===== config.mk =====
export PLATFORM = ihp-sg13g2
export DESIGN_NAME = grid_tile_renderer
export DESIGN_NICKNAME = d
export VERILOG_FILES = /design/src/rtl/grid_tile_renderer.sv
export SDC_FILE = /design/constraint.sdc
export NUM_CORES = 1
export LEC_CHECK = 0
export BUFFER_PORTS_ARGS = -buffer_cell sg13g2_buf_2
export CORE_MARGIN = 35
export CORE_UTILIZATION = 35
export DETAILED_ROUTE_END_ITERATION = 10
export PLACE_DENSITY = 0.61
export SYNTH_ARGS = -nofsm -noshare
export SYNTH_HDL_FRONTEND = slang
export SYNTH_SLANG_ARGS = --single-unit
export TNS_END_PERCENT = 100

===== constraint.sdc =====
create_clock -name clk -period 2.58 [get_ports clk]
set_clock_uncertainty 0.05 [all_clocks]
set_input_delay 0.129 -clock clk [delete_from_list [all_inputs] [get_ports clk]]
set_output_delay 0.129 -clock clk [all_outputs]
set_load 0.05 [all_outputs]

===== src/rtl/grid_tile_renderer.sv =====
// Grid tile renderer: maps VGA counters onto a GRID_N x GRID_N tile grid, issues sprite ROM
// addresses and produces a registered RGB444 pixel with a fixed 3-clock latency.
module grid_tile_renderer #(
  parameter int GRID_N      = 3,
  parameter int TILE_SIZE   = 140,
  parameter int GRID_X0     = 110,
  parameter int GRID_Y0     = 30,
  parameter int BORDER_W    = 2,
  parameter int IMG_SIZE    = 60,
  parameter int ANIM_FRAMES = 6,
  parameter int FRAME_DIV   = 8,
  parameter int BLINK_DIV   = 16,
  parameter int FRAME_LINE  = 480
) (
  input  logic                       clk,
  input  logic                       rst,
  input  logic                       valid,
  input  logic [9:0]                 h_cnt,
  input  logic [9:0]                 v_cnt,
  input  logic [1:0]                 game_state,
  input  logic [GRID_N*GRID_N-1:0]   fire_state,
  input  logic [GRID_N*GRID_N-1:0]   box,
  input  logic [GRID_N*GRID_N-1:0]   warning_state,
  output logic [11:0]                rom_addr,
  output logic [3:0]                 anim_frame,
  input  logic [11:0]                fire_rom_data,
  input  logic [11:0]                ct_rom_data,
  output logic [11:0]                pixel_color
);

  localparam int GRID_W  = GRID_N * TILE_SIZE;
  localparam int IMG_OFF = (TILE_SIZE - IMG_SIZE) / 2;

  typedef enum logic [1:0] {GS_INIT, GS_PLAY, GS_FINISH, GS_RSVD} game_t;
  typedef enum logic [1:0] {RG_OUT, RG_GRID, RG_BORDER, RG_SPRITE} region_t;

  typedef struct packed {
    logic       in_range;
    logic       brd;
    logic       win;
    logic [1:0] tile;
    logic [9:0] img;
  } axis_t;

  // Tile/local position along one axis via a compare chain against tile boundaries.
  function automatic axis_t decode_axis(input logic [9:0] cnt, input logic [9:0] origin);
    axis_t       a;
    logic [10:0] rel;
    logic [9:0]  loc;
    rel = {1'b0, cnt} - {1'b0, origin};
    loc = rel[9:0];
    a   = '0;
    for (int unsigned k = 1; k < GRID_N; k++) begin
      if (rel >= 11'(k * TILE_SIZE)) begin
        a.tile = 2'(k);
        loc    = 10'(rel - 11'(k * TILE_SIZE));
      end
    end
    a.in_range = (cnt >= origin) && (rel < 11'(GRID_W));
    a.brd      = a.in_range && ((loc < 10'(BORDER_W)) || (loc == 10'(TILE_SIZE - 1)) ||
                                (rel >= 11'(GRID_W - BORDER_W)));
    a.win      = a.in_range && (loc >= 10'(IMG_OFF)) && (loc < 10'(IMG_OFF + IMG_SIZE));
    a.img      = loc - 10'(IMG_OFF);
    return a;
  endfunction

  axis_t       ax;
  axis_t       ay;
  region_t     region_c;
  logic [3:0]  idx_c;
  logic [11:0] addr_c;
  logic [15:0] box_ext;
  logic [15:0] fire_ext;
  logic [15:0] warn_ext;

  logic        frame_cond;
  logic        frame_cond_q;
  logic        frame_evt;
  logic [7:0]  div_cnt;
  logic [7:0]  blink_cnt;
  logic        blink_phase;

  logic        s1_valid;
  logic        s1_box;
  logic        s1_fire;
  logic        s1_warn;
  region_t     s1_region;
  game_t       s1_state;

  logic        s2_valid;
  logic        s2_box;
  logic        s2_fire;
  logic        s2_warn;
  region_t     s2_region;
  game_t       s2_state;

  logic [11:0] color_c;

  assign box_ext  = 16'(box);
  assign fire_ext = 16'(fire_state);
  assign warn_ext = 16'(warning_state);

  always_comb begin
    ax       = decode_axis(h_cnt, 10'(GRID_X0));
    ay       = decode_axis(v_cnt, 10'(GRID_Y0));
    idx_c    = 4'({2'b0, ay.tile} * 4'(GRID_N)) + {2'b0, ax.tile};
    region_c = RG_OUT;
    if (ax.in_range && ay.in_range) begin
      if (ax.brd || ay.brd) begin
        region_c = RG_BORDER;
      end else if (ax.win && ay.win) begin
        region_c = RG_SPRITE;
      end else begin
        region_c = RG_GRID;
      end
    end
    addr_c = '0;
    if (region_c == RG_SPRITE) begin
      addr_c = 12'({2'b0, ay.img} * 12'(IMG_SIZE)) + {2'b0, ax.img};
    end
  end

  // Frame event fires once per hold of the frame-line sample, however long h_cnt stays at 0.
  assign frame_cond = (v_cnt == 10'(FRAME_LINE)) && (h_cnt == '0);
  assign frame_evt  = frame_cond && !frame_cond_q;

  always_ff @(posedge clk or posedge rst) begin
    if (rst) begin
      frame_cond_q <= 1'b0;
      div_cnt      <= '0;
      blink_cnt    <= '0;
      anim_frame   <= '0;
      blink_phase  <= 1'b0;
    end else begin
      frame_cond_q <= frame_cond;
      if (frame_evt) begin
        if (div_cnt == 8'(FRAME_DIV - 1)) begin
          div_cnt <= '0;
          if (anim_frame == 4'(ANIM_FRAMES - 1)) begin
            anim_frame <= '0;
          end else begin
            anim_frame <= anim_frame + 4'd1;
          end
        end else begin
          div_cnt <= div_cnt + 8'd1;
        end
        if (blink_cnt == 8'(BLINK_DIV - 1)) begin
          blink_cnt   <= '0;
          blink_phase <= ~blink_phase;
        end else begin
          blink_cnt <= blink_cnt + 8'd1;
        end
      end
    end
  end

  always_ff @(posedge clk or posedge rst) begin
    if (rst) begin
      rom_addr  <= '0;
      s1_valid  <= 1'b0;
      s1_box    <= 1'b0;
      s1_fire   <= 1'b0;
      s1_warn   <= 1'b0;
      s1_region <= RG_OUT;
      s1_state  <= GS_INIT;
      s2_valid  <= 1'b0;
      s2_box    <= 1'b0;
      s2_fire   <= 1'b0;
      s2_warn   <= 1'b0;
      s2_region <= RG_OUT;
      s2_state  <= GS_INIT;
    end else begin
      rom_addr  <= addr_c;
      s1_valid  <= valid;
      s1_box    <= box_ext[idx_c];
      s1_fire   <= fire_ext[idx_c];
      s1_warn   <= warn_ext[idx_c] && blink_phase;
      s1_region <= region_c;
      s1_state  <= game_t'(game_state);
      s2_valid  <= s1_valid;
      s2_box    <= s1_box;
      s2_fire   <= s1_fire;
      s2_warn   <= s1_warn;
      s2_region <= s1_region;
      s2_state  <= s1_state;
    end
  end

  always_comb begin
    color_c = 12'h000;
    if (s2_valid) begin
      unique case (s2_state)
        GS_INIT: begin
          if (s2_region == RG_BORDER)   color_c = 12'hFFF;
          else if (s2_region == RG_OUT) color_c = 12'h222;
          else                          color_c = 12'h000;
        end
        GS_PLAY: begin
          unique case (s2_region)
            RG_BORDER: color_c = s2_warn ? 12'hFF0 : 12'hFFF;
            RG_SPRITE: begin
              if (s2_box)       color_c = ct_rom_data;
              else if (s2_fire) color_c = fire_rom_data;
              else              color_c = 12'h000;
            end
            RG_GRID:   color_c = 12'h000;
            RG_OUT:    color_c = 12'h222;
          endcase
        end
        GS_FINISH: begin
          if (s2_region == RG_BORDER)   color_c = 12'h444;
          else if (s2_region == RG_OUT) color_c = 12'h222;
          else                          color_c = 12'h111;
        end
        GS_RSVD: color_c = 12'h222;
      endcase
    end
  end

  always_ff @(posedge clk or posedge rst) begin
    if (rst) begin
      pixel_color <= 12'h000;
    end else begin
      pixel_color <= color_c;
    end
  end

endmodule


# Word-level counts from Yosys, hierarchy flattened
# Cells that the tools add are included.
# totals
rom_bits	0
register_bits	62
latch_bits	0
inputBits	76
out_inout_bits	28
ram_bits	0
n_memories	0
# op_classes
eq_ne	13
n_lt_le_gt_ge	17
n_mul	2
n_addsub	13
shift	0
bitwise	1
div	0
reduce_logical	24
n_mux	31
# op_table
cell	n
12-bit one-hot mux with 4 select lines	2
10-bit two-way mux	6
12-bit two-way mux	5
11-bit by 9-bit >= comparator with 1-bit output, second input constant	4
11-bit by 8-bit >= comparator with 1-bit output, second input constant	2
11-bit by 9-bit less-than comparator with 1-bit output, second input constant	2
10-bit by 8-bit equality test with 1-bit output, second input constant	2
10-bit by 6-bit >= comparator with 1-bit output, second input constant	2
10-bit by 2-bit less-than comparator with 1-bit output, second input constant	2
10-bit by 7-bit less-than comparator with 1-bit output, second input constant	2
10-bit by 6-bit subtractor with 10-bit output, second input constant	2
10-bit by 8-bit subtractor with 10-bit output, second input constant	2
10-bit by 9-bit subtractor with 10-bit output, second input constant	2
8-bit by 1-bit adder with 8-bit output, second input constant	2
8-bit two-way mux	2
1-bit logical AND	13
12-bit by 10-bit adder with 12-bit output	1
1-bit binary-select mux with 4-bit select	3
11-bit two-way mux	1
10-bit by 5-bit subtractor with 11-bit output, second input constant	1
10-bit by 7-bit subtractor with 11-bit output, second input constant	1
10-bit by 9-bit equality test with 1-bit output, second input constant	1
2-bit equality test, second input constant	5
10-bit by 5-bit >= comparator with 1-bit output, second input constant	1
other kinds (19)	35

# Depth between registers and ports, before layout
# Gate-level depths: netlist of run 1.
# logic_depth
depth_word	13
depth_mapped	21
mapped_depth_nobuf	15

# Worst setup path after synthesis of run 1
# Ideal clock, no wire load.
# synth_path
kind	input to register
startpoint	input port v_cnt[1]
endpoint	register rom_addr[11]
setup_time_ns	0.124
arrival_time_ns	2.241
path_slack_ns	0.166
n_path_buf	5
stages	19
path_cell_list	buf_8 > o21ai_1 > a21o_1 > buf_8 > and2_1 > buf_8 > a221oi_1 > a221oi_1 > buf_4 > buf_2 > xnor2_1 > nor2_1 > o21ai_1 > a221oi_1 > nand2_2 > a221oi_1 > nand3_1 > a21oi_1 > a21oi_1
# synth_between
elab_chain_len	13
elab_cells_between_ends	31
# synth_lines
item	line	source
from (decl)	19	input logic [9:0] v_cnt,
branches (longest 12 deep; another with 12-bit by 10-bit adder with 12-bit output)	--	
12-bit two-way mux *	118	if (region_c == RG_SPRITE) begin
via addr_c[11]	71	logic [11:0] addr_c;
to (signal assigned)	173	rom_addr <= addr_c;
to (decl)	24	output logic [11:0] rom_addr,
# Mark *: on every way through the listed nets, which the timed path passes.
# A chain may end at the register's enable or synchronous reset.

# Worst setup path after layout of run 1
# layout_path
startpoint	input port v_cnt[4]
endpoint	register rom_addr[11]
# Same word-level chain as after synthesis.

==> results of run 1 <==
## timing repair
action / CTS / global route
endpoints found under the hold margin: 6 / 0
setup buffers: 0 / 6
hold buffers: 6 / 0
setup endpoints to repair: 0 / 3
## synthesized netlist by cell type (12+ instances only)
| cell type | n | area (um2) |
|---|---|---|
| nor2_1 | 90 | 653.2 |
| nand2_1 | 76 | 551.6 |
| o21ai_1 | 67 | 607.8 |
| dfrbpq_1 | 62 | 3037 |
| a21oi_1 | 56 | 508.0 |
| xnor2_1 | 46 | 667.7 |
| nand3_1 | 31 | 281.2 |
| a22oi_1 | 25 | 271.2 |
| buf_1 | 25 | 181.4 |
| nor3_1 | 25 | 226.8 |
| inv_1 | 22 | 119.8 |
| a21o_1 | 17 | 215.9 |
| buf_2 | 15 | 136.1 |
| mux2_1 | 14 | 254.0 |
| nand4_1 | 14 | 152.4 |
| nor4_1 | 13 | 141.5 |
| xor2_1 | 12 | 174.2 |
## report_power, final
group | internal, uW | switching [uW]
combinational | 370 | 488
clock | 927 | 337
sequential | 1330 | 9.03
## registers in the layout, summed over array words and instances (netlist names), 2 cells and up
register	count
s1_region	2
anim_frame	4
s1_state	2
pixel_color	12
div_cnt	8
rom_addr	12
blink_cnt	8
s2_state	2
s2_region	2
## placed cells by master (no fill, tap or decap), types with 8 or more instances in the layout
master,Yosys,routed
a221oi_1,11,11
nor4_1,13,13
buf_1,25,99
nor2b_1,11,11
dfrbpq_1,62,62
xor2_1,12,12
buf_2,15,109
o21ai_1,67,67
inv_1,22,24
a22oi_1,25,25
nand3_1,31,31
nand2_1,76,76
nand2b_1,10,10
nand4_1,14,14
a21oi_1,56,56
mux2_1,14,14
a21oi_2,9,9
a21o_1,17,17
nor3_1,25,25
buf_16,1,16
xnor2_1,46,46
and2_1,8,8
nor2_1,90,90
## tightest hold or removal path, stage by stage
cell     delay [ps]
buf_2            60
o21ai_1          90
nor2_1           40
## metal layers
layer	part of all wire	GRT usage
Metal5	0	0
Metal4	0.026	0.0006240
Metal3	0.44	0.08782
Metal2	0.53	0.1374
## cell families (layout without fill, tap and decap cells)
family / count (synthesis) / after routing / synth area share
compound gates: 186 / 186 / 0.1962
xor+xnor: 58 / 58 / 0.08659
buf+inv: 77 / 260 / 0.07446
flops: 62 / 62 / 0.3124
mux: 20 / 20 / 0.04964
simple gates: 314 / 314 / 0.2807
## how the worst max path moves through the flow
stage,startpoint,end,slack [ps],cells after the start
floorplan,v_cnt[1],rom_addr[11],170,19
global placement,v_cnt[4],rom_addr[9],-40,18
detailed placement,v_cnt[4],rom_addr[9],-110,18
CTS,v_cnt[4],rom_addr[9],190,18
global route,v_cnt[4],rom_addr[11],3,19
finish,v_cnt[4],rom_addr[11],220,19
## stage by stage
step / instances / setup TNS [ps]
finish: 900 / 0
global route: 900 / 0
CTS: 894 / 0
detailed placement: 869 / -260.3
global placement: 869 / -80.54
floorplan: 717 / 0
## area by class of cell
type | count | share of cell area
multi-input cells | 578 | 0.5066
flip-flops and latches | 62 | 0.2581
repair buffers | 218 | 0.1599
clock buffers | 17 | 0.06368
inverters | 23 | 0.01079
clock inverters | 2 | 0.0009251
==> flow_summary.ini, run 1 <==
[finish]
register_area_mm2 = 0.003037
multi_input_area_mm2 = 0.005962
final_util = 0.4347
diodes = 0
fillers = 1698
drive_gt1_frac = 0.1656
area_growth_pct = 21.03
finalNetCount = 976
final_area_mm2 = 0.01177

[synth]
synth_area_per_cell_um2 = 13.56
synth_cell_types = 37
ys_seq_area_frac = 0.3124
syn_area_mm2 = 0.009723
synth_nets = 793
synthFlopType = dfrbpq_1
synth_seq_cells = 62
netlist_instances = 717
yosys_warnings = 1

[placement]
hpwl_mm = 19.78
placed_cell_area_mm2 = 0.01087
dpl_worst_slack_ps = -106.3
port_buffers = 103
place.gp.congestion = 0.5486

[timing]
timing_hold_violations_final = 0
maxSlewViolCount = 0
worst_slew_pin_slew_ps = 360.0
fmax_ghz = 0.4234
worst_slack_ps = 218.1
max_slew_margin = 0.8564
setup_violations = 0
rsz0062_at_grt = false
drv_fanout = 1
min_period_ps = 2362
holdWs_ps = 15.04
timing.final.crit_share = 0.9155

[routing]
wl_metal3_mm = 10.40
drc_errors = 0
viasPerCell = 6.216
drtPass1Iterations = 4
wl_metal4_um = 602
num_vias = 5594
wl_mm = 23.43
drtIter0Drc = 203
post_drt_wl_per_cell_um = 26.03
antenna_left = 0
wl_metal2_mm = 12.42

[worst_hold_path]
min_path_cells = 3
hold_start = warning_state[8]
hold-path-endpoint = s1_warn
hold_class = in2reg

[global_route]
grt_pass1_vias = 5613
grt_pass1_wl_mm = 35.86
grt_max_degree = 17
grt_use_total = 0.05518
grt_antenna_before_repair = 0
overflow = 0

[floorplanning]
core_mm2 = 0.02707
die-height_um = 236.7
fp-row-count = 43
io_pins = 104
die_area_mm2 = 0.05602
fp.dieW_um = 236.7
taps = 0
start_util = 0.3592

[power]
power_leakage_uw = 1.019
power_uw = 3461
pwr_density_cell_mw_per_mm2 = 294.1
peakVddDrop_mv = 2.817

[setup_path]
worstReg2RegStart = frame_cond_q
crit_slowest_cell = a221oi_1
crit_arrival_ps = 2480
cp_cell_sequence = buf_2 -> nand4_1 -> a21oi_2 -> buf_1 -> a21oi_1 -> or3_1 -> a221oi_1 -> buf_8 -> buf_1 -> mux2_1 -> xnor2_1 -> nor2_1 -> a221oi_1 -> nand2_2 -> buf_2 -> a21oi_2 -> a21oi_2 -> a21oi_1 -> a21oi_1
cpPeakStageDelay_ps = 200
crit_required_ps = 2690
cp-start-kind = input port
worstPathMaxFanout = 8
path_class = in2reg
crit_buf_inv = 5
cp_top_family = compound AO/OA/AOI/OAI gates
worstReg2RegEnd = anim_frame[2]
r2r_slack_ps = 1030
end_kind = flop
r2r_cells = 6

[clock_tree]
post_cts_resized = 0
clk_path_buf_depth = 2
cts_buffers = 17
clk_pin_slew_ps = 30
tritoncts = done
cts_sinks = 62
clk_latency_ps = 290
root_buffer = buf_8
htreeDepth = 4

[outcome]
violations = max-fanout violations
outcome = complete, but fails checks

[run]
timing.max_cap.violations = 0
Power figures use the tool's default switching activity.
==> run 2: changes to the inputs <==
--- a/config.mk
+++ b/config.mk
@@ -5,11 +5,14 @@
 export SDC_FILE = /design/constraint.sdc
 export NUM_CORES = 1
 export LEC_CHECK = 0
+export ABC_CLOCK_PERIOD_IN_PS = 2580
 export BUFFER_PORTS_ARGS = -buffer_cell sg13g2_buf_2
+export CORE_ASPECT_RATIO = 1.1
 export CORE_MARGIN = 35
 export CORE_UTILIZATION = 35
 export DETAILED_ROUTE_END_ITERATION = 10
 export PLACE_DENSITY = 0.61
+export SETUP_SLACK_MARGIN = 0.02
 export SYNTH_ARGS = -nofsm -noshare
 export SYNTH_HDL_FRONTEND = slang
 export SYNTH_SLANG_ARGS = --single-unit
==> flow_summary.ini, run 2 (synthesized netlist as in run 1, its figures left out) <==
[finish]
final_common_cell = buf_2
finalNetCount = 985
layout_common_cells = 109 x buf_2, 107 x buf_1, 90 x nor2_1
diodes = 0
drive_gt1_frac = 0.1639
area_growth_pct = 21.98
top_regs = pixel_color (12), rom_addr (12)

[floorplanning]
fp.dieW_um = 228.9
core_mm2 = 0.02703
fp-row-count = 45
start_util = 0.3598
taps = 0
die_area_mm2 = 0.05604
io_pins = 104
die-height_um = 244.8

[setup_path]
crit_required_ps = 2700
worstPathMaxFanout = 8
crit_top_cell = o21ai_1
crit_buf_inv = 4
r2r_cells = 6
cp_cell_sequence = buf_2 -> or2_1 -> nor3_2 -> a21o_1 -> buf_1 -> o21ai_1 -> a221oi_1 -> buf_8 -> buf_1 -> nor3_1 -> a21o_1 -> o21ai_1 -> nand2_1 -> nand3_1 -> o21ai_1 -> nor4_1 -> a21oi_1 -> a21oi_1
cp-start-kind = input port
end_kind = flop
worstReg2RegEnd = anim_frame[2]
crit_slowest_cell = a21o_1
crit_arrival_ps = 2420
r2r_slack_ps = 1000
cp_top_family = compound AO/OA/AOI/OAI gates
path_class = in2reg
cpPeakStageDelay_ps = 200
worstReg2RegStart = frame_cond_q

[timing]
max_slew_margin = 0.8201
holdWs_ps = 44.25
fmax_ghz = 0.4335
timing.final.crit_share = 0.8941
timing_hold_violations_final = 0
worst_slew_pin_slew_ps = 451.0
setup_violations = 0
finalSetupTns_ps = 0
maxSlewViolCount = 0
rsz0062_at_grt = false
worst_slack_ps = 273.3
min_period_ps = 2307
drv_fanout = 1

[worst_hold_path]
hold-path-endpoint = pixel_color[7]
hold_start = fire_rom_data[7]
min_path_cells = 3
hold_class = in2reg

[global_route]
grt_antenna_before_repair = 0
overflow = 0
grt_use_total = 0.05457
grt_max_degree = 17
grt_pass1_wl_mm = 35.94
grt_pass1_vias = 5540

[run]
timing.max_cap.violations = 0

[power]
power_leakage_uw = 1.001
peakVddDrop_mv = 5.975
pwr_density_cell_mw_per_mm2 = 291.5
power_uw = 3457

[clock_tree]
clk_latency_ps = 290
htreeDepth = 4
clk_path_buf_depth = 2
tritoncts = done
root_buffer = buf_8
cts_sinks = 62
post_cts_resized = 0
clk_pin_slew_ps = 30
cts_buffers = 17

[placement]
dpl_worst_slack_ps = 2.162
port_buffers = 103
place.gp.congestion = 0.5366
hpwl_mm = 19.83

[routing]
viasPerCell = 6.116
drtIter0Drc = 268
drtPass1Iterations = 4
post_drt_wl_per_cell_um = 25.62
drc_errors = 0
antenna_left = 0
wl_metal2_mm = 12.56
wl_metal4_um = 601
wl_metal3_mm = 10.13
num_vias = 5559
wl_mm = 23.29

[outcome]
outcome = complete, but fails checks
violations = max-fanout violations
## run 2: cell count changes in the layout (fill, tap and decap cells not counted)
cell / before / now
buf_1: 99 / 107
dlygate4sd3_1: 6 / 7
buf_4: 2 / 0
buf_8: 3 / 5
## run 2: worst max-delay path by stage
| stage | startpoint | end | slack (ps) | cells after the start |
|---|---|---|---|---|
| after global placement | v_cnt[3] | rom_addr[11] | 30 | 18 |
| after floorplan | v_cnt[1] | rom_addr[11] | 170 | 19 |
| after detailed placement | v_cnt[6] | rom_addr[11] | 2 | 17 |
| after CTS | v_cnt[6] | rom_addr[11] | 300 | 18 |
| after global routing | v_cnt[1] | rom_addr[9] | 40 | 17 |
| final | v_cnt[6] | rom_addr[11] | 270 | 18 |
## run 2: area by class of cell
class	instances	area, um2
fill	1729	15160
multi-input combinational	578	5962
sequential	62	3037
timing repair buffer	227	1974
clock buffer	17	749.3
inverter	23	127.0
clock inverter	2	10.89
## run 2: repair_timing
item | 4_1_cts | 5_1_grt
hold endpoints to repair | 7 | 0
hold buffers | 7 | 0
setup endpoints to repair | 0 | 2
setup buffers | 0 | 1
## run 2: routing by layer
metal,vias to the layer above,global-route usage,share of wire
Metal5,-,0,0
Metal4,0,0,0.026
Metal3,115,0.08368,0.43
Metal2,2484,0.1395,0.54
Metal1,2960,-,-
## run 2: where the power goes
| part | internal, uW | total [uW] | switching (uW) |
|---|---|---|---|
| clock | 927 | 1260 | 328 |
| sequential | 1330 | 1340 | 8.79 |
| combinational | 373 | 864 | 491 |
| total | 2630 | 3460 | 827 |
## run 2: per-stage QoR
stage | instance area (um2) | utilization | cells
2_1_floorplan | 9723 | - | 717
3_3_place_gp | 10980 | 0.4062 | 882
3_5_place_dp | 10980 | 0.4062 | 882
4_1_cts | 11850 | 0.4385 | 908
5_1_grt | 11860 | 0.4389 | 909
6_report | 11860 | 0.4389 | 909
## run 2: worst register-to-register path: cells and delay by family, from the launching register on
family	cells	stage delay (ps)
AOI/OAI and AO/OA	2	170
DFF	1	200
and+or+nand+nor	4	1050
